This design was run with a modified .lib file in place of the original IHP SG13G2 PDK's. Gate delays, capacitances and power were changed (see the excerpt below), so these are not the results of the original IHP SG13G2. The PDK's .lef, .gds and wire RC files are unchanged.

<file path="src/rtl/data_mux_slot_scheduler_if.sv">
// Purpose     : handshake/bus bundle between the stream sources, the slot scheduler and the mux sink.
// Latency     : none (wires only).
// Backpressure: ds_ready tells each source when its slot is open; there is no stall toward the sink.
interface data_mux_slot_scheduler_if #(
   parameter int DATA_W = 8
);
   // configuration / control
   logic              enable;
   logic [1:0]        mode;
   logic [2:0]        switch_clk_cycles;
   // stream side
   logic [DATA_W-1:0] ds1;
   logic [DATA_W-1:0] ds2;
   logic [DATA_W-1:0] ds3;
   logic [2:0]        ds_valid;
   logic [2:0]        ds_ready;
   // mux output side
   logic [DATA_W-1:0] mux_data;
   logic              mux_valid;
   logic [1:0]        sel;
   logic              symbol_start;
   logic              cfg_err;
   logic              underrun;

   modport master (
      output enable, mode, switch_clk_cycles, ds1, ds2, ds3, ds_valid,
      input  ds_ready, mux_data, mux_valid, sel, symbol_start, cfg_err, underrun
   );

   modport slave (
      input  enable, mode, switch_clk_cycles, ds1, ds2, ds3, ds_valid,
      output ds_ready, mux_data, mux_valid, sel, symbol_start, cfg_err, underrun
   );
endinterface

</file>
<file path="src/rtl/data_mux_slot_scheduler.sv">
// Purpose     : time-slot scheduler granting the shared mux output to DS1..DS3 in slot order per symbol.
// Latency     : 1 clk from a RUN cycle (slot owner sampled) to mux_data/mux_valid/sel/symbol_start.
// Backpressure: none upstream; an owner without valid in its slot loses that sample (underrun pulse).
module data_mux_slot_scheduler #(
   parameter int DATA_W        = 8,
   parameter int SYMBOL_CYCLES = 6
) (
   input  logic                      clk,
   input  logic                      rst,
   data_mux_slot_scheduler_if.slave  sched_io
);

   typedef enum logic [1:0] {
      ST_IDLE = 2'd0,
      ST_RUN  = 2'd1,
      ST_HOLD = 2'd2
   } state_t;

   localparam logic [2:0] CYC_LAST = 3'(SYMBOL_CYCLES - 1);
   localparam logic [4:0] SYM5     = 5'(SYMBOL_CYCLES);

   // sequencing state
   state_t            state_q;
   logic [2:0]        cyc_q;
   logic [2:0]        cyc_d;
   logic [1:0]        slot_q;
   logic [1:0]        slot_d;
   logic [2:0]        in_slot_q;
   logic [2:0]        in_slot_d;

   // configuration latched at the last accepted boundary
   logic [1:0]        mode_l_q;
   logic [2:0]        swc_l_q;

   // registered outputs
   logic [DATA_W-1:0] mux_data_q;
   logic              mux_valid_q;
   logic [1:0]        sel_q;
   logic              symbol_start_q;
   logic              cfg_err_q;
   logic              underrun_q;

   // combinational helpers
   logic [4:0]        slot_prod;
   logic              cfg_legal;
   logic              boundary;
   logic              slot_live;
   logic              owner_vld;
   logic [DATA_W-1:0] owner_dat;

   // Config check: slots must tile the symbol exactly; 5 bits hold 3*7 without wrap.
   always_comb begin
      slot_prod = {3'b000, sched_io.mode} * {2'b00, sched_io.switch_clk_cycles};
      cfg_legal = (sched_io.mode != 2'd0) && (slot_prod == SYM5);
   end

   // Boundary: every cycle outside RUN, otherwise only on the last cycle of the symbol.
   always_comb begin
      boundary = (state_q != ST_RUN) || (cyc_q == CYC_LAST);
   end

   // Next values of the RUN counters when no boundary occurs; slot advances on in_slot wrap.
   always_comb begin
      cyc_d     = cyc_q + 3'd1;
      in_slot_d = in_slot_q + 3'd1;
      slot_d    = slot_q;
      if (in_slot_q == (swc_l_q - 3'd1)) begin
         in_slot_d = 3'd0;
         slot_d    = slot_q + 2'd1;
      end
   end

   // Slot owner data/valid select; slot 3 cannot occur under a legal config.
   always_comb begin
      owner_vld = 1'b0;
      owner_dat = sched_io.ds1;
      case (slot_q)
         2'd0: begin
            owner_vld = sched_io.ds_valid[0];
            owner_dat = sched_io.ds1;
         end
         2'd1: begin
            owner_vld = sched_io.ds_valid[1];
            owner_dat = sched_io.ds2;
         end
         2'd2: begin
            owner_vld = sched_io.ds_valid[2];
            owner_dat = sched_io.ds3;
         end
         default: begin
            owner_vld = 1'b0;
            owner_dat = sched_io.ds1;
         end
      endcase
   end

   // Grant: one-hot ready for the current slot owner while running. The mode_l
   // term is defensive only; a legal config never lets slot reach mode_l.
   always_comb begin
      slot_live = (state_q == ST_RUN) && (slot_q < mode_l_q);
      sched_io.ds_ready[0] = slot_live && (slot_q == 2'd0);
      sched_io.ds_ready[1] = slot_live && (slot_q == 2'd1);
      sched_io.ds_ready[2] = slot_live && (slot_q == 2'd2);
   end

   // FSM, counters, config latch and registered output stage in one process.
   always_ff @(posedge clk or posedge rst) begin
      if (rst) begin
         state_q        <= ST_IDLE;
         cyc_q          <= 3'd0;
         slot_q         <= 2'd0;
         in_slot_q      <= 3'd0;
         mode_l_q       <= 2'd0;
         swc_l_q        <= 3'd0;
         mux_data_q     <= '0;
         mux_valid_q    <= 1'b0;
         sel_q          <= 2'd0;
         symbol_start_q <= 1'b0;
         cfg_err_q      <= 1'b0;
         underrun_q     <= 1'b0;
      end else begin
         // Output stage reflects the cycle just finished.
         if (state_q == ST_RUN) begin
            sel_q          <= slot_q;
            symbol_start_q <= (cyc_q == 3'd0);
            if (owner_vld) begin
               mux_data_q  <= owner_dat;
               mux_valid_q <= 1'b1;
               underrun_q  <= 1'b0;
            end else begin
               mux_valid_q <= 1'b0;
               underrun_q  <= 1'b1;
            end
         end else begin
            mux_valid_q    <= 1'b0;
            symbol_start_q <= 1'b0;
            underrun_q     <= 1'b0;
         end

         // Sequencing: decisions only at boundaries so a started symbol always completes.
         if (boundary) begin
            cyc_q     <= 3'd0;
            slot_q    <= 2'd0;
            in_slot_q <= 3'd0;
            if (!sched_io.enable) begin
               state_q <= ST_IDLE;
            end else if (cfg_legal) begin
               state_q   <= ST_RUN;
               mode_l_q  <= sched_io.mode;
               swc_l_q   <= sched_io.switch_clk_cycles;
               cfg_err_q <= 1'b0;
            end else begin
               state_q   <= ST_HOLD;
               cfg_err_q <= 1'b1;
            end
         end else begin
            cyc_q     <= cyc_d;
            slot_q    <= slot_d;
            in_slot_q <= in_slot_d;
         end
      end
   end

   assign sched_io.mux_data     = mux_data_q;
   assign sched_io.mux_valid    = mux_valid_q;
   assign sched_io.sel          = sel_q;
   assign sched_io.symbol_start = symbol_start_q;
   assign sched_io.cfg_err      = cfg_err_q;
   assign sched_io.underrun     = underrun_q;

endmodule
</file>
<file path="src/flat_wrapper.sv">
// flat-port wrapper written by rule: the top's interface ports become plain ports
module data_mux_slot_scheduler_flat 
#(
   parameter int DATA_W        = 8,
   parameter int SYMBOL_CYCLES = 6
)
  (clk, rst, sched_io_enable, sched_io_mode, sched_io_switch_clk_cycles, sched_io_ds1, sched_io_ds2, sched_io_ds3, sched_io_ds_valid, sched_io_ds_ready, sched_io_mux_data, sched_io_mux_valid, sched_io_sel, sched_io_symbol_start, sched_io_cfg_err, sched_io_underrun);
  data_mux_slot_scheduler_if #(.DATA_W(DATA_W)) sched_io_i ();
  input  logic clk;
  input  logic rst;
  input wire logic [$bits(sched_io_i.enable)-1:0] sched_io_enable;
  input wire logic [$bits(sched_io_i.mode)-1:0] sched_io_mode;
  input wire logic [$bits(sched_io_i.switch_clk_cycles)-1:0] sched_io_switch_clk_cycles;
  input wire logic [$bits(sched_io_i.ds1)-1:0] sched_io_ds1;
  input wire logic [$bits(sched_io_i.ds2)-1:0] sched_io_ds2;
  input wire logic [$bits(sched_io_i.ds3)-1:0] sched_io_ds3;
  input wire logic [$bits(sched_io_i.ds_valid)-1:0] sched_io_ds_valid;
  output wire logic [$bits(sched_io_i.ds_ready)-1:0] sched_io_ds_ready;
  output wire logic [$bits(sched_io_i.mux_data)-1:0] sched_io_mux_data;
  output wire logic [$bits(sched_io_i.mux_valid)-1:0] sched_io_mux_valid;
  output wire logic [$bits(sched_io_i.sel)-1:0] sched_io_sel;
  output wire logic [$bits(sched_io_i.symbol_start)-1:0] sched_io_symbol_start;
  output wire logic [$bits(sched_io_i.cfg_err)-1:0] sched_io_cfg_err;
  output wire logic [$bits(sched_io_i.underrun)-1:0] sched_io_underrun;
  assign sched_io_i.enable = sched_io_enable;
  assign sched_io_i.mode = sched_io_mode;
  assign sched_io_i.switch_clk_cycles = sched_io_switch_clk_cycles;
  assign sched_io_i.ds1 = sched_io_ds1;
  assign sched_io_i.ds2 = sched_io_ds2;
  assign sched_io_i.ds3 = sched_io_ds3;
  assign sched_io_i.ds_valid = sched_io_ds_valid;
  assign sched_io_ds_ready = sched_io_i.ds_ready;
  assign sched_io_mux_data = sched_io_i.mux_data;
  assign sched_io_mux_valid = sched_io_i.mux_valid;
  assign sched_io_sel = sched_io_i.sel;
  assign sched_io_symbol_start = sched_io_i.symbol_start;
  assign sched_io_cfg_err = sched_io_i.cfg_err;
  assign sched_io_underrun = sched_io_i.underrun;
  data_mux_slot_scheduler #(.DATA_W(DATA_W), .SYMBOL_CYCLES(SYMBOL_CYCLES)) u_core (.clk(clk), .rst(rst), .sched_io(sched_io_i));
endmodule
</file>
<file path="config.mk">
export PLATFORM = ihp-sg13g2
export DESIGN_NAME = data_mux_slot_scheduler_flat
export DESIGN_NICKNAME = d
export VERILOG_FILES = /design/src/rtl/data_mux_slot_scheduler_if.sv /design/src/rtl/data_mux_slot_scheduler.sv /design/src/flat_wrapper.sv
export SDC_FILE = /design/constraint.sdc
export NUM_CORES = 1
export LEC_CHECK = 0
export BUFFER_PORTS_ARGS = -buffer_cell sg13g2_buf_2
export CAP_MARGIN = 20
export CORE_UTILIZATION = 52
export CTS_CLUSTER_SIZE = 5
export DETAILED_ROUTE_END_ITERATION = 10
export LIB_FILES = /design/modified/sg13g2_stdcell_typ_1p20V_25C.lib
export MAX_ROUTING_LAYER = Metal4
export PLACE_DENSITY = 0.86
export SETUP_SLACK_MARGIN = 0.3
export SLEW_MARGIN = 25
export SYNTH_ARGS = -nofsm -noshare
export SYNTH_HDL_FRONTEND = slang
export SYNTH_SLANG_ARGS = --single-unit
export TNS_END_PERCENT = 30
</file>
<file path="constraint.sdc">
create_clock -name clk -period 1 [get_ports clk]
set_clock_uncertainty 0.15 [all_clocks]
set_input_delay 0.15 -clock clk [delete_from_list [all_inputs] [get_ports clk]]
set_output_delay 0.15 -clock clk [all_outputs]
set_load 0.05 [all_outputs]
</file>
<file path="ihp-sg13g2_excerpts/config.mk">
# Some lines of ihp-sg13g2/config.mk
# A value set with ?= is a default, which the design's own settings replace.
export DONT_USE_CELLS += \
sg13g2_lgcp_1 \
sg13g2_sighold \
sg13g2_slgcp_1 \
sg13g2_dfrbp_2
export IO_PLACER_V ?= Metal2
export IO_PLACER_H ?= Metal3
export MIN_ROUTING_LAYER    ?= Metal2
export MAX_ROUTING_LAYER    ?= Metal5
</file>
<file path="ihp-sg13g2_excerpts/tech.lef">
# Some lines of ihp-sg13g2/lef/sg13g2_tech.lef
LAYER Metal1
  TYPE ROUTING ;
  DIRECTION HORIZONTAL ;
  PITCH 0.42 ;
  WIDTH 0.16 ;
END Metal1
LAYER Metal2
  TYPE ROUTING ;
  DIRECTION VERTICAL ;
  PITCH 0.48 ;
  WIDTH 0.20 ;
END Metal2
LAYER Metal3
  TYPE ROUTING ;
  DIRECTION HORIZONTAL ;
  PITCH 0.42 ;
  WIDTH 0.20 ;
END Metal3
LAYER Metal4
  TYPE ROUTING ;
  DIRECTION VERTICAL ;
  PITCH 0.48 ;
  WIDTH 0.20 ;
END Metal4
LAYER Metal5
  TYPE ROUTING ;
  DIRECTION HORIZONTAL ;
  PITCH 0.42 ;
  WIDTH 0.20 ;
END Metal5
# Some lines of ihp-sg13g2/lef/sg13g2_stdcell.lef
SITE CoreSite
  CLASS CORE ;
  SIZE 0.48 BY 3.78 ;
END CoreSite
</file>
<file path="ihp-sg13g2_excerpts/setRC.tcl">
# Some lines of ihp-sg13g2/setRC.tcl
# Resistance in kohm and capacitance in pF, per um of wire. Final timing uses extracted values instead.
set_layer_rc -layer Metal2 -resistance 2.53519E-03 -capacitance 1.69121E-04
set_layer_rc -layer Metal3 -resistance 1.54329E-03 -capacitance 1.82832E-04
set_layer_rc -layer Metal4 -resistance 6.31424E-04 -capacitance 1.66454E-04
set_layer_rc -layer Metal5 -resistance 6.84051E-04 -capacitance 8.57431E-05
set_wire_rc -signal -resistance 2.07259E-03 -capacitance 1.73072E-04
set_wire_rc -clock -resistance 2.48603E-03 -capacitance 1.44812E-04
</file>
<file path="ihp-sg13g2_excerpts/modified/cells.lib">
/* modified .lib: these are not the original PDK's values */
/* An excerpt, not the whole library; the values are the modified ones that the flow read. Cells:
   for some kinds of gate, the type with the most instances after synthesis of run 1. It also covers
   part of the worst setup path after synthesis of run 1. Delay tables are given for some arcs of
   that path, cut to the rows and columns near its slews and loads. Further tables are examples,
   with their first few index points only. Other cells, attributes and tables are omitted. */
/* /design/modified/sg13g2_stdcell_typ_1p20V_25C.lib (modified) */
library (sg13g2_stdcell_typ_1p20V_25C) {
  delay_model : table_lookup;
  capacitive_load_unit (1,pf);
  leakage_power_unit : "1pW";
  time_unit : "1ns";
  voltage_unit : "1V";
  input_threshold_pct_fall : 50;
  input_threshold_pct_rise : 50;
  nom_voltage : 1.2;
  output_threshold_pct_fall : 50;
  output_threshold_pct_rise : 50;
  slew_lower_threshold_pct_fall : 20;
  slew_lower_threshold_pct_rise : 20;
  slew_upper_threshold_pct_fall : 80;
  slew_upper_threshold_pct_rise : 80;
  power_lut_template (POWER_7x7ds1) {
    variable_1 : input_transition_time;
    variable_2 : total_output_net_capacitance;
  }
  lu_table_template (TIMING_DELAY_7x7ds1) {
    variable_1 : input_net_transition;
    variable_2 : total_output_net_capacitance;
  }
  power_lut_template (passive_POWER_7x1ds1) {
    variable_1 : input_transition_time;
  }
  cell (sg13g2_a21oi_1) {
    area : 9.072;
    cell_leakage_power : 93.8711;
    pin (Y) {
      direction : "output";
      function : "!((A1*A2)+B1)";
      max_capacitance : 0.3;
      timing () {
        related_pin : "A1";
        timing_sense : negative_unate;
        timing_type : combinational;
        cell_rise (TIMING_DELAY_7x7ds1) {
          index_1 ("0.0186, 0.0966");
          index_2 ("0.001, 0.0234, 0.039");
          values ( \
            "0.0234551, 0.0893515, 0.134368", \
            "0.0363239, 0.105581, 0.15081" \
          );
        }
      }
    }
    pin (A1) {
      direction : "input";
      capacitance : 0.00331531;
    }
    pin (A2) {
      direction : "input";
      capacitance : 0.00335444;
    }
    pin (B1) {
      direction : "input";
      capacitance : 0.00316612;
    }
  }
  cell (sg13g2_and2_1) {
    area : 9.072;
    cell_leakage_power : 67.4289;
    pin (X) {
      direction : "output";
      function : "(A*B)";
      max_capacitance : 0.3;
      timing () {
        related_pin : "A";
        timing_sense : positive_unate;
        timing_type : combinational;
        cell_rise (TIMING_DELAY_7x7ds1) {
          index_1 ("0.0186, 0.0966");
          index_2 ("0.001, 0.0234");
          values ( \
            "0.0344747, 0.0702426", \
            "0.0512133, 0.0874874" \
          );
        }
      }
    }
    pin (A) {
      direction : "input";
      capacitance : 0.00261884;
    }
    pin (B) {
      direction : "input";
      capacitance : 0.0026122;
    }
  }
  cell (sg13g2_buf_1) {
    area : 7.2576;
    cell_leakage_power : 77.2219;
    pin (X) {
      direction : "output";
      function : "A";
      max_capacitance : 0.3;
      timing () {
        related_pin : "A";
        timing_sense : positive_unate;
        timing_type : combinational;
        cell_fall (TIMING_DELAY_7x7ds1) {
          index_1 ("0.0186, 0.0966, 0.174");
          index_2 ("0.001, 0.0234, 0.039, 0.0648");
          values ( \
            "0.0405777, 0.0830761, 0.109936, 0.154129", \
            "0.0658206, 0.109445, 0.136355, 0.180584", \
            "0.0811742, 0.125867, 0.152862, 0.197209" \
          );
        }
      }
    }
    pin (A) {
      direction : "input";
      capacitance : 0.00289714;
    }
  }
  cell (sg13g2_buf_8) {
    area : 23.5872;
    pin (X) {
      direction : "output";
      function : "A";
      max_capacitance : 2.4;
      timing () {
        related_pin : "A";
        timing_sense : positive_unate;
        timing_type : combinational;
        cell_fall (TIMING_DELAY_7x7ds1) {
          index_1 ("0.0186, 0.0966");
          index_2 ("0.001, 0.1872, 0.312");
          values ( \
            "0.0485414, 0.0990097, 0.126513", \
            "0.0771525, 0.128552, 0.156101" \
          );
        }
      }
    }
    pin (A) {
      direction : "input";
      capacitance : 0.0109642;
    }
  }
  cell (sg13g2_dfrbpq_1) {
    area : 48.9888;
    cell_leakage_power : 265.468;
    pin (Q) {
      direction : "output";
      function : "IQ";
      max_capacitance : 0.3;
      timing () {
        related_pin : "CLK";
        timing_sense : non_unate;
        timing_type : rising_edge;
        cell_fall (TIMING_DELAY_7x7ds1) {
          index_1 ("0.0186, 0.0966, 0.174");
          index_2 ("0.001, 0.0234, 0.039");
          values ( \
            "0.107999, 0.146383, 0.170612", \
            "0.134326, 0.172797, 0.197122", \
            "0.152024, 0.190475, 0.214773" \
          );
        }
      }
    }
    pin (CLK) {
      direction : "input";
      capacitance : 0.00296356;
      internal_power () {
        rise_power (passive_POWER_7x1ds1) {
          index_1 ("0.0186, 0.0966, 0.174");
          values ( \
            "0.00806416, 0.00778216, 0.00780144" \
          );
        }
      }
    }
    pin (D) {
      direction : "input";
      capacitance : 0.00151899;
    }
    pin (RESET_B) {
      direction : "input";
      capacitance : 0.00544273;
    }
    ff (IQ,IQN) {
      clear : "RESET_B'";
      clocked_on : "CLK";
      next_state : "D";
    }
  }
  cell (sg13g2_inv_1) {
    area : 5.4432;
    cell_leakage_power : 51.6626;
    pin (Y) {
      direction : "output";
      function : "!(A)";
      max_capacitance : 0.3;
      timing () {
        related_pin : "A";
        timing_sense : negative_unate;
        timing_type : combinational;
        cell_rise (TIMING_DELAY_7x7ds1) {
          index_1 ("0.0186, 0.0966");
          index_2 ("0.001, 0.0234, 0.039");
          values ( \
            "0.0193308, 0.0798031, 0.120449", \
            "0.0374434, 0.119736, 0.162001" \
          );
        }
      }
    }
    pin (A) {
      direction : "input";
      capacitance : 0.00321154;
    }
  }
  cell (sg13g2_mux2_1) {
    area : 18.144;
    cell_leakage_power : 96.0722;
    pin (X) {
      direction : "output";
      function : "(!S*A0)+(S*A1)";
      max_capacitance : 0.3;
      timing () {
        related_pin : "A0";
        timing_sense : positive_unate;
        timing_type : combinational;
        cell_rise (TIMING_DELAY_7x7ds1) {
          index_1 ("0.0186, 0.0966");
          index_2 ("0.001, 0.0234, 0.039");
          values ( \
            "0.049768, 0.0942547, 0.122218", \
            "0.0721395, 0.116836, 0.14486" \
          );
        }
      }
      internal_power () {
        related_pin : "S";
        rise_power (POWER_7x7ds1) {
          index_1 ("0.0186, 0.0966");
          index_2 ("0.001, 0.0234");
          values ( \
            "0.0058999, 0.00614729", \
            "0.00584053, 0.00607537" \
          );
        }
      }
    }
    pin (A0) {
      direction : "input";
      capacitance : 0.00347569;
    }
    pin (A1) {
      direction : "input";
      capacitance : 0.00360576;
    }
    pin (S) {
      direction : "input";
      capacitance : 0.00631289;
    }
  }
  cell (sg13g2_nand2b_1) {
    area : 9.072;
    cell_leakage_power : 101.608;
    pin (Y) {
      direction : "output";
      function : "!(!A_N*B)";
      max_capacitance : 0.3;
      timing () {
        related_pin : "A_N";
        timing_sense : positive_unate;
        timing_type : combinational;
        cell_rise (TIMING_DELAY_7x7ds1) {
          index_1 ("0.0186, 0.0966");
          index_2 ("0.001, 0.0234, 0.039");
          values ( \
            "0.0328166, 0.0740647, 0.101483", \
            "0.0538279, 0.0954356, 0.122972" \
          );
        }
      }
      internal_power () {
        related_pin : "B";
        rise_power (POWER_7x7ds1) {
          index_1 ("0.0186, 0.0966");
          index_2 ("0.001, 0.0234, 0.039");
          values ( \
            "0.00217968, 0.00234303, 0.00231508", \
            "0.00202533, 0.00220231, 0.00222808" \
          );
        }
      }
    }
    pin (A_N) {
      direction : "input";
      capacitance : 0.00284757;
    }
    pin (B) {
      direction : "input";
      capacitance : 0.00384222;
    }
  }
  cell (sg13g2_nor2_1) {
    area : 7.2576;
    cell_leakage_power : 49.7541;
    pin (Y) {
      direction : "output";
      function : "!(A+B)";
      max_capacitance : 0.3;
    }
    pin (A) {
      direction : "input";
      capacitance : 0.00352719;
    }
    pin (B) {
      direction : "input";
      capacitance : 0.00338611;
    }
  }
  cell (sg13g2_nor4_1) {
    area : 10.8864;
    pin (Y) {
      direction : "output";
      function : "!(A+B+C+D)";
      max_capacitance : 0.3;
      timing () {
        related_pin : "B";
        timing_sense : negative_unate;
        timing_type : combinational;
        cell_rise (TIMING_DELAY_7x7ds1) {
          index_1 ("0.0186, 0.0966");
          index_2 ("0.039, 0.0648");
          values ( \
            "0.364688, 0.561527", \
            "0.382166, 0.579305" \
          );
        }
      }
    }
    pin (A) {
      direction : "input";
      capacitance : 0.00346463;
    }
    pin (B) {
      direction : "input";
      capacitance : 0.00348348;
    }
    pin (C) {
      direction : "input";
      capacitance : 0.0034479;
    }
    pin (D) {
      direction : "input";
      capacitance : 0.0032858;
    }
  }
  cell (sg13g2_o21ai_1) {
    area : 9.072;
    cell_leakage_power : 68.3856;
    pin (Y) {
      direction : "output";
      function : "!((A1+A2)*B1)";
      max_capacitance : 0.3;
      timing () {
        related_pin : "A1";
        timing_sense : negative_unate;
        timing_type : combinational;
        cell_rise (TIMING_DELAY_7x7ds1) {
          index_1 ("0.0186, 0.0966, 0.174");
          index_2 ("0.001, 0.0234, 0.039");
          values ( \
            "0.0454522, 0.152066, 0.225069", \
            "0.0648368, 0.174102, 0.247297", \
            "0.0774411, 0.19296, 0.266423" \
          );
        }
      }
    }
    pin (A1) {
      direction : "input";
      capacitance : 0.00384357;
    }
    pin (A2) {
      direction : "input";
      capacitance : 0.00380828;
    }
    pin (B1) {
      direction : "input";
      capacitance : 0.00365898;
    }
  }
  cell (sg13g2_or3_1) {
    area : 12.7008;
    cell_leakage_power : 47.55;
    pin (X) {
      direction : "output";
      function : "(A+B+C)";
      max_capacitance : 0.3;
      timing () {
        related_pin : "A";
        timing_sense : positive_unate;
        timing_type : combinational;
        cell_rise (TIMING_DELAY_7x7ds1) {
          index_1 ("0.0186, 0.0966");
          index_2 ("0.001, 0.0234, 0.039");
          values ( \
            "0.040025, 0.0819621, 0.109062", \
            "0.065374, 0.107556, 0.134631" \
          );
        }
      }
    }
    pin (A) {
      direction : "input";
      capacitance : 0.00264611;
    }
    pin (B) {
      direction : "input";
      capacitance : 0.00257818;
    }
    pin (C) {
      direction : "input";
      capacitance : 0.00245114;
    }
  }
  cell (sg13g2_xor2_1) {
    area : 14.5152;
    cell_leakage_power : 123.827;
    pin (X) {
      direction : "output";
      function : "(A^B)";
      max_capacitance : 0.3;
      timing () {
        related_pin : "A";
        timing_sense : non_unate;
        timing_type : combinational;
        cell_rise (TIMING_DELAY_7x7ds1) {
          index_1 ("0.0186, 0.0966, 0.174");
          index_2 ("0.001, 0.0234, 0.039");
          values ( \
            "0.0334739, 0.10868, 0.160189", \
            "0.0497836, 0.127547, 0.179223", \
            "0.0597645, 0.143429, 0.195538" \
          );
        }
      }
    }
    pin (A) {
      direction : "input";
      capacitance : 0.00833064;
    }
    pin (B) {
      direction : "input";
      capacitance : 0.00744663;
    }
  }
}
</file>
(results with the modified .lib)
## After elaboration in Yosys (flattened, before gate mapping)

Index checks and enable logic that the tools add are counted.

| cells by class | value |
|---|---|
| mux-type cells | 15 |
| add/sub/neg operators | 4 |
| magnitude comparators | 1 |
| reductions and logical operators | 13 |
| multipliers | 1 |
| equality and inequality tests | 7 |

Operators with widths:

| operator | count |
|---|---|
| 8-bit one-hot mux with 2 select lines | 1 |
| 3-bit two-way mux | 3 |
| 2-bit two-way mux | 4 |
| 3-bit by 1-bit adder with 3-bit output, second input constant | 2 |
| 1-bit two-way mux | 6 |
| 5-bit by 3-bit equality test with 1-bit output, second input constant | 1 |
| 1-bit logical AND | 5 |
| 2-bit by 3-bit multiplier with 5-bit output | 1 |
| 2-bit by 1-bit equality test with 1-bit output, second input constant | 2 |
| 2-bit AND reduction | 2 |
| 2-bit nonzero test | 2 |
| 3-bit equality test | 1 |
| 3-bit equality test, second input constant | 1 |
| 3-bit logical NOT | 1 |
| 1-bit one-hot mux with 3 select lines | 1 |
| 3-bit AND reduction | 1 |
| 3-bit by 1-bit subtractor with 3-bit output, second input constant | 1 |
| 2-bit by 1-bit adder with 2-bit output, second input constant | 1 |
| 2-bit equality test, second input constant | 1 |
| 2-bit logical NOT | 1 |
| 2-bit < comparator | 1 |
| 2-bit by 1-bit inequality test with 1-bit output, second input constant | 1 |
| 1-bit logical OR | 1 |

| storage, ports and cells | value |
|---|---|
| input bits | 35 |
| output and inout port bits | 17 |
| bits in registers | 29 |

## Depth between registers and ports, before layout

Gate-level depths: netlist of run 1.

| depth | value |
|---|---|
| depth in word-level cells | 5 |
| depth in mapped cells | 7 |
| depth with buffers taken out | 5 |

## Worst setup path before layout of run 1

Ideal clock, no wire load.

| path | value |
|---|---|
| path type | flip-flop to output port |
| start | reg u_core.slot_q[0] |
| end | out sched_io_ds_ready[0] |
| required time | 0.700 ns |
| cell stages (with the launch flop) | 4 |
| buffers on the path | 2 |
| data arrival time | 0.775 ns |
| setup slack | -0.075 ns |
| cell sequence | dfrbpq_1 -> buf_8 -> buf_1 -> nor4_1 |

| on the way | value |
|---|---|
| longest elaborated chain between the ends | 3 |
| elaborated cells between the ends (all ways) | 4 |

Ends and longest elaborated chain:

| item | line | source |
|---|---|---|
| start: declaration | data_mux_slot_scheduler.sv:26 | `logic [1:0] slot_q;` |
| start signal: assignment | data_mux_slot_scheduler.sv:158 | `slot_q <= slot_d;` |
| 2-bit < comparator | data_mux_slot_scheduler.sv:100 | `slot_live = (state_q == ST_RUN) && (slot_q < mode_l_q);` |
| 1-bit logical AND | data_mux_slot_scheduler.sv:100 |  |
| 1-bit logical AND * | data_mux_slot_scheduler.sv:101 | `sched_io.ds_ready[0] = slot_live && (slot_q == 2'd0);` |
| end: declaration | flat_wrapper.sv:18 | `output wire logic [$bits(sched_io_i.ds_ready)-1:0] sched_io_ds_ready;` |

Mark *: on every way between the ends. The rest lies on a longest branch, timed or not.

## Worst setup path in the final report of run 1

| path | value |
|---|---|
| start | reg u_core.state_q[1] |
| end | out sched_io_ds_ready[0] |

| on the way | value |
|---|---|
| longest elaborated chain between the ends | 3 |

Ends and longest elaborated chain:

| item | line | source |
|---|---|---|
| start: declaration | data_mux_slot_scheduler.sv:23 | `state_t state_q;` |
| start signal: assignment | data_mux_slot_scheduler.sv:109 | `state_q <= ST_IDLE;` |
| start signal: assignment | data_mux_slot_scheduler.sv:146 | `state_q <= ST_IDLE;` |
| start signal: assignment | data_mux_slot_scheduler.sv:148 | `state_q <= ST_RUN;` |
| 2-bit by 1-bit equality test with 1-bit output | data_mux_slot_scheduler.sv:100 |  |
| 1-bit logical AND | data_mux_slot_scheduler.sv:100 |  |
| 1-bit logical AND | data_mux_slot_scheduler.sv:101 |  |

Every way passes these cells.

## Cells and area after synthesis of run 1, for the excerpt's cell types

Instances and area:

| library cell | count | total area (µm²) |
|---|---|---|
| dfrbpq_1 | 29 | 1420.7 |
| mux2_1 | 21 | 381.0 |
| nor2_1 | 18 | 130.6 |
| nand2b_1 | 15 | 136.1 |
| a21oi_1 | 13 | 117.9 |
| o21ai_1 | 12 | 108.9 |
| inv_1 | 7 | 38.1 |
| buf_1 | 4 | 29.0 |
| xor2_1 | 3 | 43.5 |
| and2_1 | 3 | 27.2 |
| buf_8 | 2 | 47.2 |
| nor4_1 | 2 | 21.8 |
| or3_1 | 1 | 12.7 |
| types not in the excerpt (10) | 26 | 264.9 |
| all cells | 156 | 2779.7 |

## Cell delays on the worst setup path before layout of run 1

Ideal clock, no wire load.

| launch | value |
|---|---|
| path type | flip-flop to output port |
| clock arrival at the launching flip-flop | 0.0000 ns |

Arcs:

| library cell | timing arc | edge in and out | input slew (ns) | load capacitance (pF) | arc delay (ns) | arrival at the output (ns) |
|---|---|---|---|---|---|---|
| dfrbpq_1 | CLK->Q | rise->fall | 0.0000 | 0.0170 | 0.1292 | 0.1292 |
| buf_8 | A->X | fall->fall | 0.0423 | 0.0526 | 0.0713 | 0.2004 |
| buf_1 | A->X | fall->fall | 0.0275 | 0.0368 | 0.1092 | 0.3096 |
| nor4_1 | B->Y | fall->rise | 0.0922 | 0.0500 | 0.4652 | 0.7749 |

| at the end point | value |
|---|---|
| data arrival time | 0.7749 ns |
| required time | 0.7000 ns |
| setup slack | -0.0749 ns |

(results with the modified .lib)
==> flow_summary.json, run 1 <==
{
  "cp_top_family": "buffers and inverters",
  "grt.total_usage_pct": 10.3,
  "synth_cells": 156,
  "setup_violations": 0,
  "synth.ff_latch_count": 29,
  "synth.lib_cells_used.distinct": 23,
  "finalNetCount": 284,
  "final_min_period_over_clock_period_pct": 92.7,
  "worst_setup_hold_path_clk_slew_ns": 0.03,
  "synthDominantCellAreaShare_pct": 51.1,
  "tns_ns": 0,
  "clock_sink_count": 29,
  "number_of_global_route_vias_before_repair": 1404,
  "mappedNetlistNets": 191,
  "yosys_warnings": 1,
  "detailroute.wirelength.metal3_mm": 2.49,
  "worst_path_largest_cell_delay_ns": 0.12,
  "multi_input_comb_area_mm2": 0.00127,
  "root_buffer": "buf_4",
  "final_replace_weighted_congestion": 0.716,
  "postRouteWirelength_mm": 6.08,
  "drc": 0,
  "cts_made_buffers": 9,
  "seqCellArea_mm2": 0.00142,
  "route.layer.metal2.wl_mm": 3.35,
  "internal_power_mw": 1.74,
  "grt_overflow": 0,
  "power.leakage_nw": 53.1,
  "max_slew.worst_pin.slew_ns": 0.176,
  "grt_setup_unrepaired": "true",
  "slowest_stage": "dfrbpq_1",
  "seqPwrFrac_pct": 56.2,
  "synthFlopType": "dfrbpq_1",
  "detail_route.wl_per_cell_um": 24.3,
  "cp_data_required_time_ns": 0.70,
  "core_area_mm2": 0.00493,
  "num_tap_cells": 0,
  "critPathKind": "register to primary output",
  "slew_violations": 0,
  "seq_area_frac_synth_pct": 51.1,
  "grt_start_max_net_pins": 9,
  "critPathLaunch": "u_core.state_q[1]",
  "holdCritPathClass": "primary input to register",
  "post_route_cells_drive_above_1_share_pct": 34.0,
  "worst_skew_pair.late_latency_ns": 0.17,
  "boundaryPins": 52,
  "critPathMaxFanout": 6,
  "num-fill-cells": 200,
  "cp-end-kind": "primary output",
  "antenna_cells_inserted": 0,
  "cell_with_the_most_instances_after_synthesis": "dfrbpq_1",
  "routed-wl-metal4_um": 242,
  "relSlewSlack_pct": 93.0,
  "cap_viol_max_count": 0,
  "power-per-cell-area_mw_per_mm2": 663,
  "num_rows": 18,
  "syn_area_per_cell_um2": 17.8,
  "cts_tree": "built",
  "peak_supply_drop_mv": 6.37,
  "power.switching_fraction_pct": 31.5,
  "cell_by_cell_listing_of_the_critical_path": "nand2b_2 -> buf_8 -> nor4_2 -> buf_4",
  "syn2layout_area_growth_pct": 37.9,
  "r2r_start": "u_core.slot_q[0]",
  "buffer_ports.inserted": 51,
  "cts_h_tree_lvls": 3,
  "start_kind": "register",
  "data_arrival_time_at_the_worst_slack_endpoint_ns": 0.63,
  "outcome": "complete, no violations",
  "power_switching_mw": 0.800,
  "synth_area_mm2": 0.00278,
  "period_needed_ns": 0.927,
  "fmaxAchievable_mhz": 1080,
  "first_pass_grt_wire_length_mm": 9.55,
  "ant_nets": 0,
  "num_vias": 1418,
  "detail_route.iter0.violations": 135,
  "post_synth_most_frequent_cells": "dfrbpq_1 (29), mux2_1 (21), nor2_1 (18)",
  "number_of_antenna_violations_at_the_first_check_in_global_routing": 0,
  "via_to_cell_ratio": 5.67,
  "hold_viol_final": 0,
  "synth.top_cells.by_area": "dfrbpq_1 (51%), mux2_1 (14%), nand2b_1 (4.9%)",
  "initial_utilization_pct": 56.4,
  "synthDominantAreaCellType": "dfrbpq_1",
  "fp.dieH_um": 108,
  "combinationalPowerShare_pct": 23.3,
  "die_width_um": 108,
  "worstPathBufferInverterCount": 2,
  "ctsLongestPathBuffers": 2,
  "hold-worst-slack_ns": 0.0170,
  "fanout_violations": 0,
  "fp.dieArea_mm2": 0.0117,
  "post-dp-hpwl_mm": 4.56,
  "clock_power_share_pct": 20.4,
  "hold_path_startpoint": "sched_io_mode[0]",
  "first_pass_iters": 4
}
-- layer usage --
layer	vias to the layer above	share of wire [%]	track usage, %
Metal5	-	0	-
Metal1	744	-	-
Metal4	0	4.0	0
Metal3	50	41	10.4
Metal2	624	55	20.6
-- layout make-up --
| type | instances | share of cell area, % |
|---|---|---|
| Sequential cell | 29 | 37.2 |
| Multi-Input combinational cell | 112 | 33.2 |
| Timing Repair Buffer | 89 | 24.3 |
| Clock buffer | 9 | 3.41 |
| Inverter | 8 | 1.47 |
| Clock inverter | 3 | 0.426 |
-- power by group through the flow --
stage                     clock [mW]  combinational, mW  sequential, mW
after floorplan                    0              0.179            1.63
after global placement             0              0.550            1.43
after detailed placement           0              0.566            1.43
after CTS                      0.528              0.584            1.43
after global routing           0.590              0.633            1.45
final                          0.519              0.593            1.43
-- registers in the layout, summed over array words and instances, names as in the netlist --
name,count
u_core.cyc_q,3
u_core.in_slot_q,3
u_core.swc_l_q,3
u_core.sched_io.mux_valid,1
u_core.sched_io.underrun,1
u_core.sched_io.sel,2
u_core.sched_io.cfg_err,1
u_core.sched_io.mux_data,8
u_core.mode_l_q,2
u_core.sched_io.symbol_start,1
u_core.slot_q,2
u_core.state_q,2
-- placed cells by master (no fill, tap or decap) --
cell | synthesis | routed
inv_1 | 7 | 8
dfrbpq_1 | 29 | 27
nand3_1 | 2 | 2
xnor2_1 | 2 | 2
buf_4 | 0 | 12
a21oi_1 | 13 | 12
nor2_1 | 18 | 18
a21oi_2 | 0 | 1
nor4_2 | 0 | 1
a221oi_1 | 1 | 1
and2_1 | 3 | 3
nand2b_1 | 15 | 13
nand4_1 | 1 | 1
nand2b_2 | 2 | 4
mux2_1 | 21 | 21
o21ai_1 | 12 | 12
buf_2 | 1 | 50
dlygate4sd3_1 | 0 | 3
dfrbpq_2 | 0 | 2
buf_8 | 2 | 9
nor3_1 | 5 | 3
nand3b_1 | 4 | 4
nor3_2 | 0 | 2
inv_4 | 0 | 2
xor2_1 | 3 | 3
or3_1 | 1 | 1
inv_2 | 1 | 1
nand2_2 | 0 | 1
nand2_1 | 7 | 6
nor4_1 | 2 | 1
buf_1 | 4 | 24
-- worst paths after layout --
path | endpoint | depth (start not counted) | slack [ns]
setup / recovery | sched_io_ds_ready[0] | 4 | 0.07
hold / removal | u_core.swc_l_q[0] | 3 | 0.02
setup reg to reg | u_core.sched_io.underrun | 9 | 0.15
hold reg to reg | u_core.sched_io.sel[0] | 2 | 0.05
max in group asynchronous | u_core.cyc_q[1] | 3 | 0.44
min in group asynchronous | u_core.sched_io.cfg_err | 2 | 0.04
-- timing repair --
action                                 in CTS  in global routing
setup buffers                              11                  9
hold buffers                                3                  0
gates resized for setup                    22                  8
setup endpoints to repair                  36                 40
pin swaps                                   3                  4
endpoints found under the hold margin       4                  0
-- logic make-up (layout without fill, tap and decap cells) --
family / after synthesis / count (layout) / share of synthesized area [%]
AND/OR/NAND/NOR: 60 / 60 / 19.2
XOR/XNOR: 5 / 5 / 2.61
buffers and inverters: 15 / 109 / 4.70
flip-flops: 29 / 29 / 51.1
AO/OA/AOI/OAI: 26 / 26 / 8.68
multiplexers: 21 / 21 / 13.7
-- through the flow --
step | cells | instance area (um^2) | total power, mW | util [%] | setup slack, ns
after detailed placement | 215 | 3310 | 2.00 | 67.1 | 0.116
final | 250 | 3830 | 2.54 | 77.7 | 0.0726
after CTS | 241 | 3710 | 2.54 | 75.2 | 0.0551
after global placement | 215 | 3310 | 1.98 | 67.1 | 0.146
after global routing | 250 | 3830 | 2.67 | 77.7 | 0.0186
after floorplan | 156 | 2880 | 1.81 | - | 0.172
-- tightest hold or removal path, cell delays in order --
cell	delay, ns
buf_2	0.05
inv_1	0.04
mux2_1	0.07
Note: power is estimated with default switching activity, not from simulation.
==> run 2, diff against run 1 <==
--- a/config.mk
+++ b/config.mk
@@ -7,12 +7,12 @@
 export LEC_CHECK = 0
 export BUFFER_PORTS_ARGS = -buffer_cell sg13g2_buf_2
 export CAP_MARGIN = 20
-export CORE_UTILIZATION = 52
-export CTS_CLUSTER_SIZE = 5
+export CORE_UTILIZATION = 50
 export DETAILED_ROUTE_END_ITERATION = 10
 export LIB_FILES = /design/modified/sg13g2_stdcell_typ_1p20V_25C.lib
 export MAX_ROUTING_LAYER = Metal4
-export PLACE_DENSITY = 0.86
+export PLACE_DENSITY = 0.84
+export REMOVE_ABC_BUFFERS = 1
 export SETUP_SLACK_MARGIN = 0.3
 export SLEW_MARGIN = 25
 export SYNTH_ARGS = -nofsm -noshare
(results with the modified .lib)
==> flow_summary.json, run 2 (same netlist as run 1, synthesis figures left out) <==
{
  "die_width_um": 110,
  "syn2layout_area_growth_pct": 31.7,
  "final_cell_mix": "buf_2 (56), dfrbpq_1 (26), mux2_1 (21)",
  "hold-worst-slack_ns": 0.00660,
  "period_needed_ns": 0.918,
  "preCtsSetupSlack_ns": 0.119,
  "fmaxAchievable_mhz": 1090,
  "grt_overflow": 0,
  "cp-end-kind": "primary output",
  "core_area_mm2": 0.00531,
  "first_pass_iters": 4,
  "number_of_global_route_vias_before_repair": 1335,
  "grt_start_max_net_pins": 9,
  "finalInstanceArea_mm2": 0.00366,
  "cap_viol_max_count": 0,
  "fanout_violations": 0,
  "cts_made_buffers": 9,
  "grt.total_usage_pct": 9.75,
  "relSlewSlack_pct": 94.3,
  "critPathKind": "register to primary output",
  "initial_utilization_pct": 52.4,
  "max_slew.worst_pin.slew_ns": 0.142,
  "setup_violations": 0,
  "regToRegEndpoint": "u_core.mode_l_q[0]",
  "ant_nets": 0,
  "min_delay_worst_endpoint": "u_core.swc_l_q[0]",
  "cts_h_tree_lvls": 3,
  "detail_route.iter0.violations": 114,
  "routed-wl-metal4_um": 144,
  "cp_top_family": "simple AND/OR/NAND/NOR gates",
  "fp.dieArea_mm2": 0.0120,
  "hold_viol_final": 0,
  "root_buffer": "buf_4",
  "power.leakage_nw": 62.6,
  "fp.dieH_um": 110,
  "critPathMaxFanout": 4,
  "postRouteWirelength_mm": 5.85,
  "data_arrival_time_at_the_worst_slack_endpoint_ns": 0.62,
  "boundaryPins": 52,
  "reg2reg_depth": 8,
  "detailroute.wirelength.metal3_mm": 2.54,
  "drc": 0,
  "clock_sink_count": 29,
  "antenna_cells_inserted": 0,
  "start_kind": "register",
  "number_of_antenna_violations_at_the_first_check_in_global_routing": 0,
  "final_min_period_over_clock_period_pct": 91.8,
  "detail_route.wl_per_cell_um": 24.3,
  "outcome": "complete, no violations",
  "worst_setup_hold_path_clk_slew_ns": 0.03,
  "num_rows": 19,
  "num_vias": 1325,
  "largest_register_ffs": 8,
  "worst_path_largest_cell_delay_ns": 0.12,
  "final_common_cell": "buf_2",
  "r2r_start": "u_core.state_q[1]",
  "finalNetCount": 275,
  "holdCritPathClass": "primary input to register",
  "via_to_cell_ratio": 5.50,
  "slowest_stage": "dfrbpq_1",
  "first_pass_grt_wire_length_mm": 8.94,
  "post-dp-hpwl_mm": 4.30,
  "cts_tree": "built",
  "post-layout-total-power_mw": 2.54,
  "regToRegSetupSlack_ns": 0.11,
  "final_replace_weighted_congestion": 0.664,
  "setup_ws_ns": 0.0816,
  "post_route_cells_drive_above_1_share_pct": 34.9,
  "route.layer.metal2.wl_mm": 3.16,
  "hold_path_startpoint": "sched_io_mode[0]",
  "buffer_ports.inserted": 51,
  "slew_violations": 0,
  "worst_skew_pair.late_latency_ns": 0.17,
  "peak_supply_drop_mv": 5.23,
  "power-per-cell-area_mw_per_mm2": 694,
  "cp_data_required_time_ns": 0.70,
  "worstPathBufferInverterCount": 2,
  "cell_by_cell_listing_of_the_critical_path": "nand2b_2 -> buf_2 -> nor3_2 -> buf_8",
  "worstHoldPathCells": 3,
  "num-fill-cells": 247,
  "num_tap_cells": 0,
  "finished_core_util_pct": 68.9,
  "grt_setup_unrepaired": "true",
  "detailed_place.area_mm2": 0.00328,
  "ctsLongestPathBuffers": 2
}
## run 2: layer usage
metal / share of wire [%] / track usage [%] / vias up
Metal1: - / - / 724
Metal2: 54 / 18.5 / 572
Metal3: 44 / 10.5 / 29
Metal4: 2.5 / 0 / 0
Metal5: 0 / - / -
## run 2: how the worst max path moves through the flow
stage / endpoint / from / depth (start not counted) / slack [ns]
after CTS: sched_io_ds_ready[2] / u_core.state_q[1] / 4 / 0.08
after detailed placement: u_core.sched_io.mux_data[4] / u_core.slot_q[0] / 6 / 0.12
final: sched_io_ds_ready[2] / u_core.state_q[1] / 4 / 0.08
after global routing: sched_io_ds_ready[2] / u_core.state_q[1] / 4 / 0.04
after global placement: u_core.sched_io.mux_data[4] / u_core.slot_q[0] / 6 / 0.15
after floorplan: sched_io_ds_ready[0] / u_core.slot_q[0] / 1 / -0.10
## run 2: final cells by class
| cell class | count | area, um^2 | area share (%) |
|---|---|---|---|
| flip-flops and latches | 29 | 1430 | 39.0 |
| multi-input cells | 112 | 1270 | 34.7 |
| repair buffers | 80 | 771 | 21.1 |
| clock buffers | 9 | 131 | 3.57 |
| inverters | 8 | 45.4 | 1.24 |
| clock inverters | 3 | 16.3 | 0.446 |
## run 2: what timing repair did
item                                    CTS  global route
pin swaps                                 4             1
hold endpoints to repair                  4             0
hold buffers                              3             0
endpoints found under the setup margin   37            45
gates resized for setup                  13             9
cloned                                    0             0
setup buffers                             7             3
## run 2: stage by stage
stage | instances | setup TNS [ns]
after floorplan | 149 | -0.285
after global placement | 216 | 0
after detailed placement | 216 | 0
after CTS | 238 | 0
after global routing | 241 | 0
final | 241 | 0
## run 2: power by group
| group | switching [mW] | internal [mW] | total [mW] |
|---|---|---|---|
| Combinational | 0.388 | 0.191 | 0.579 |
| Sequential | 0.0977 | 1.33 | 1.43 |
| Clock | 0.310 | 0.218 | 0.529 |
## run 2: worst min-delay path: stages
cell and delay, ns:
buf_2 0.05, inv_1 0.04, mux2_1 0.07
==> run 3, diff against run 2 <==
--- a/config.mk
+++ b/config.mk
@@ -7,6 +7,7 @@
 export LEC_CHECK = 0
 export BUFFER_PORTS_ARGS = -buffer_cell sg13g2_buf_2
 export CAP_MARGIN = 20
+export CORE_MARGIN = 24
 export CORE_UTILIZATION = 50
 export DETAILED_ROUTE_END_ITERATION = 10
 export LIB_FILES = /design/modified/sg13g2_stdcell_typ_1p20V_25C.lib
(results with the modified .lib)
==> flow_summary.json, run 3 (same netlist as run 1, synthesis figures left out) <==
{
  "outcome": "complete, no violations",
  "final_min_period_over_clock_period_pct": 95.5,
  "max_slew.worst_pin.slew_ns": 0.179,
  "cts_h_tree_lvls": 3,
  "cp_data_required_time_ns": 0.70,
  "routed-wl-metal4_um": 106,
  "antenna_cells_inserted": 0,
  "fmaxAchievable_mhz": 1050,
  "num_tap_cells": 0,
  "grt_overflow": 0,
  "num-fill-cells": 240,
  "num_rows": 19,
  "fp.dieArea_mm2": 0.0150,
  "finished_core_util_pct": 70.8,
  "cp-end-kind": "primary output",
  "cts_tree": "built",
  "final_cell_mix": "buf_2 (58), dfrbpq_1 (24), mux2_1 (21)",
  "clock_sink_count": 29,
  "buffer_ports.inserted": 51,
  "final_replace_weighted_congestion": 0.679,
  "setup_violations": 0,
  "syn2layout_area_growth_pct": 36.0,
  "final_common_cell": "buf_2",
  "detailroute.wirelength.metal3_mm": 2.81,
  "finalInstanceArea_mm2": 0.00378,
  "grt.total_usage_pct": 7.57,
  "drc": 0,
  "root_buffer": "buf_4",
  "number_of_global_route_vias_before_repair": 1399,
  "hold_viol_final": 0,
  "detailed_place.area_mm2": 0.00329,
  "worst_path_largest_cell_delay_ns": 0.12,
  "cts_made_buffers": 9,
  "postRouteWirelength_mm": 6.13,
  "start_kind": "register",
  "relSlewSlack_pct": 92.9,
  "first_pass_iters": 4,
  "period_needed_ns": 0.955,
  "cell_by_cell_listing_of_the_critical_path": "nand2b_2 -> buf_1 -> nor4_2 -> buf_4",
  "worst_setup_hold_path_clk_slew_ns": 0.03,
  "critPathMaxFanout": 4,
  "power-per-cell-area_mw_per_mm2": 672,
  "first_pass_grt_wire_length_mm": 9.16,
  "post_route_cells_drive_above_1_share_pct": 35.8,
  "critPathKind": "register to primary output",
  "data_arrival_time_at_the_worst_slack_endpoint_ns": 0.65,
  "number_of_antenna_violations_at_the_first_check_in_global_routing": 0,
  "finalNetCount": 280,
  "post-dp-hpwl_mm": 4.37,
  "num_vias": 1350,
  "power.leakage_nw": 63.0,
  "cap_viol_max_count": 0,
  "slew_violations": 0,
  "holdCritPathClass": "primary input to register",
  "core_area_mm2": 0.00534,
  "detail_route.iter0.violations": 79,
  "initial_utilization_pct": 52.0,
  "peak_supply_drop_mv": 6.69,
  "route.layer.metal2.wl_mm": 3.22,
  "worst_skew_pair.late_latency_ns": 0.17,
  "ant_nets": 0,
  "boundaryPins": 52,
  "slowest_stage": "dfrbpq_1",
  "ctsLongestPathBuffers": 2,
  "via_to_cell_ratio": 5.49,
  "die_width_um": 123,
  "largest_register_ffs": 8,
  "fanout_violations": 0,
  "fp.dieH_um": 123,
  "grt_setup_unrepaired": "true",
  "grt_start_max_net_pins": 9,
  "detail_route.wl_per_cell_um": 24.9
}
[run 3: changes by cell type in the layout (fill, tap and decap cells not counted), sizes merged]
cell,change
buf,+5
[run 3: what timing repair did]
action                                 4_1_cts  5_1_grt
hold buffers                                 3        0
setup endpoints to repair                   36       41
pin swaps                                    2        3
setup buffers                               10        5
resized for setup                           22        9
endpoints found under the hold margin        4        0
[run 3: metal layers]
layer   track usage (%)  share of wire, %  vias up
Metal5                -                 0        -
Metal4                0               1.7        0
Metal3             9.18                46       23
Metal2             13.0                52      599
Metal1                -                 -      728
[run 3: cell type report]
cell class | count | area (um^2) | area share (%)
inverters | 8 | 56.2 | 1.49
repair buffers | 85 | 884 | 23.4
clock inverters | 3 | 16.3 | 0.432
clock buffers | 9 | 131 | 3.45
flip-flops and latches | 29 | 1430 | 37.8
multi-input cells | 112 | 1260 | 33.4
[run 3: metrics by stage]
step / TNS, ns / worst slack, ns / cells / power (mW) / hold WS, ns
after floorplan: -0.285 / -0.101 / 149 / 1.80 / 0.0426
after global placement: 0 / 0.176 / 216 / 1.99 / 0.0516
after detailed placement: 0 / 0.135 / 216 / 1.99 / 0.0568
after CTS: 0 / 0.0959 / 241 / 2.54 / -0.00941
after global routing: 0 / 0.00395 / 246 / 2.66 / 0.00389
final: 0 / 0.0451 / 246 / 2.54 / 0.00588
[run 3: path summary, 6_finish.rpt]
| kind | from | end | slack (ns) | depth (start not counted) |
|---|---|---|---|---|
| max | u_core.state_q[1] | sched_io_ds_ready[0] | 0.05 | 4 |
| min | sched_io_switch_clk_cycles[1] | u_core.state_q[1] | 0.006 | 4 |
| max reg2reg | u_core.slot_q[0] | u_core.sched_io.mux_data[7] | 0.12 | 8 |
| min reg2reg | u_core.sched_io.sel[0] | u_core.sched_io.sel[0] | 0.06 | 2 |
| max in group asynchronous | rst | u_core.sched_io.symbol_start | 0.39 | 4 |
| min in group asynchronous | rst | u_core.sched_io.sel[1] | 0.06 | 2 |
[run 3: critical path: cells and delay by family, from the launching register on]
| family | cells | cell delay (ns) |
|---|---|---|
| buffers and inverters | 2 | 0.19 |
| DFF | 1 | 0.12 |
| and+or+nand+nor | 2 | 0.17 |
[run 3: power by group]
part | internal [mW] | switching (mW) | total [mW]
sequential | 1.33 | 0.0954 | 1.43
clock | 0.218 | 0.300 | 0.518
combinational | 0.194 | 0.399 | 0.593
total | 1.75 | 0.795 | 2.54
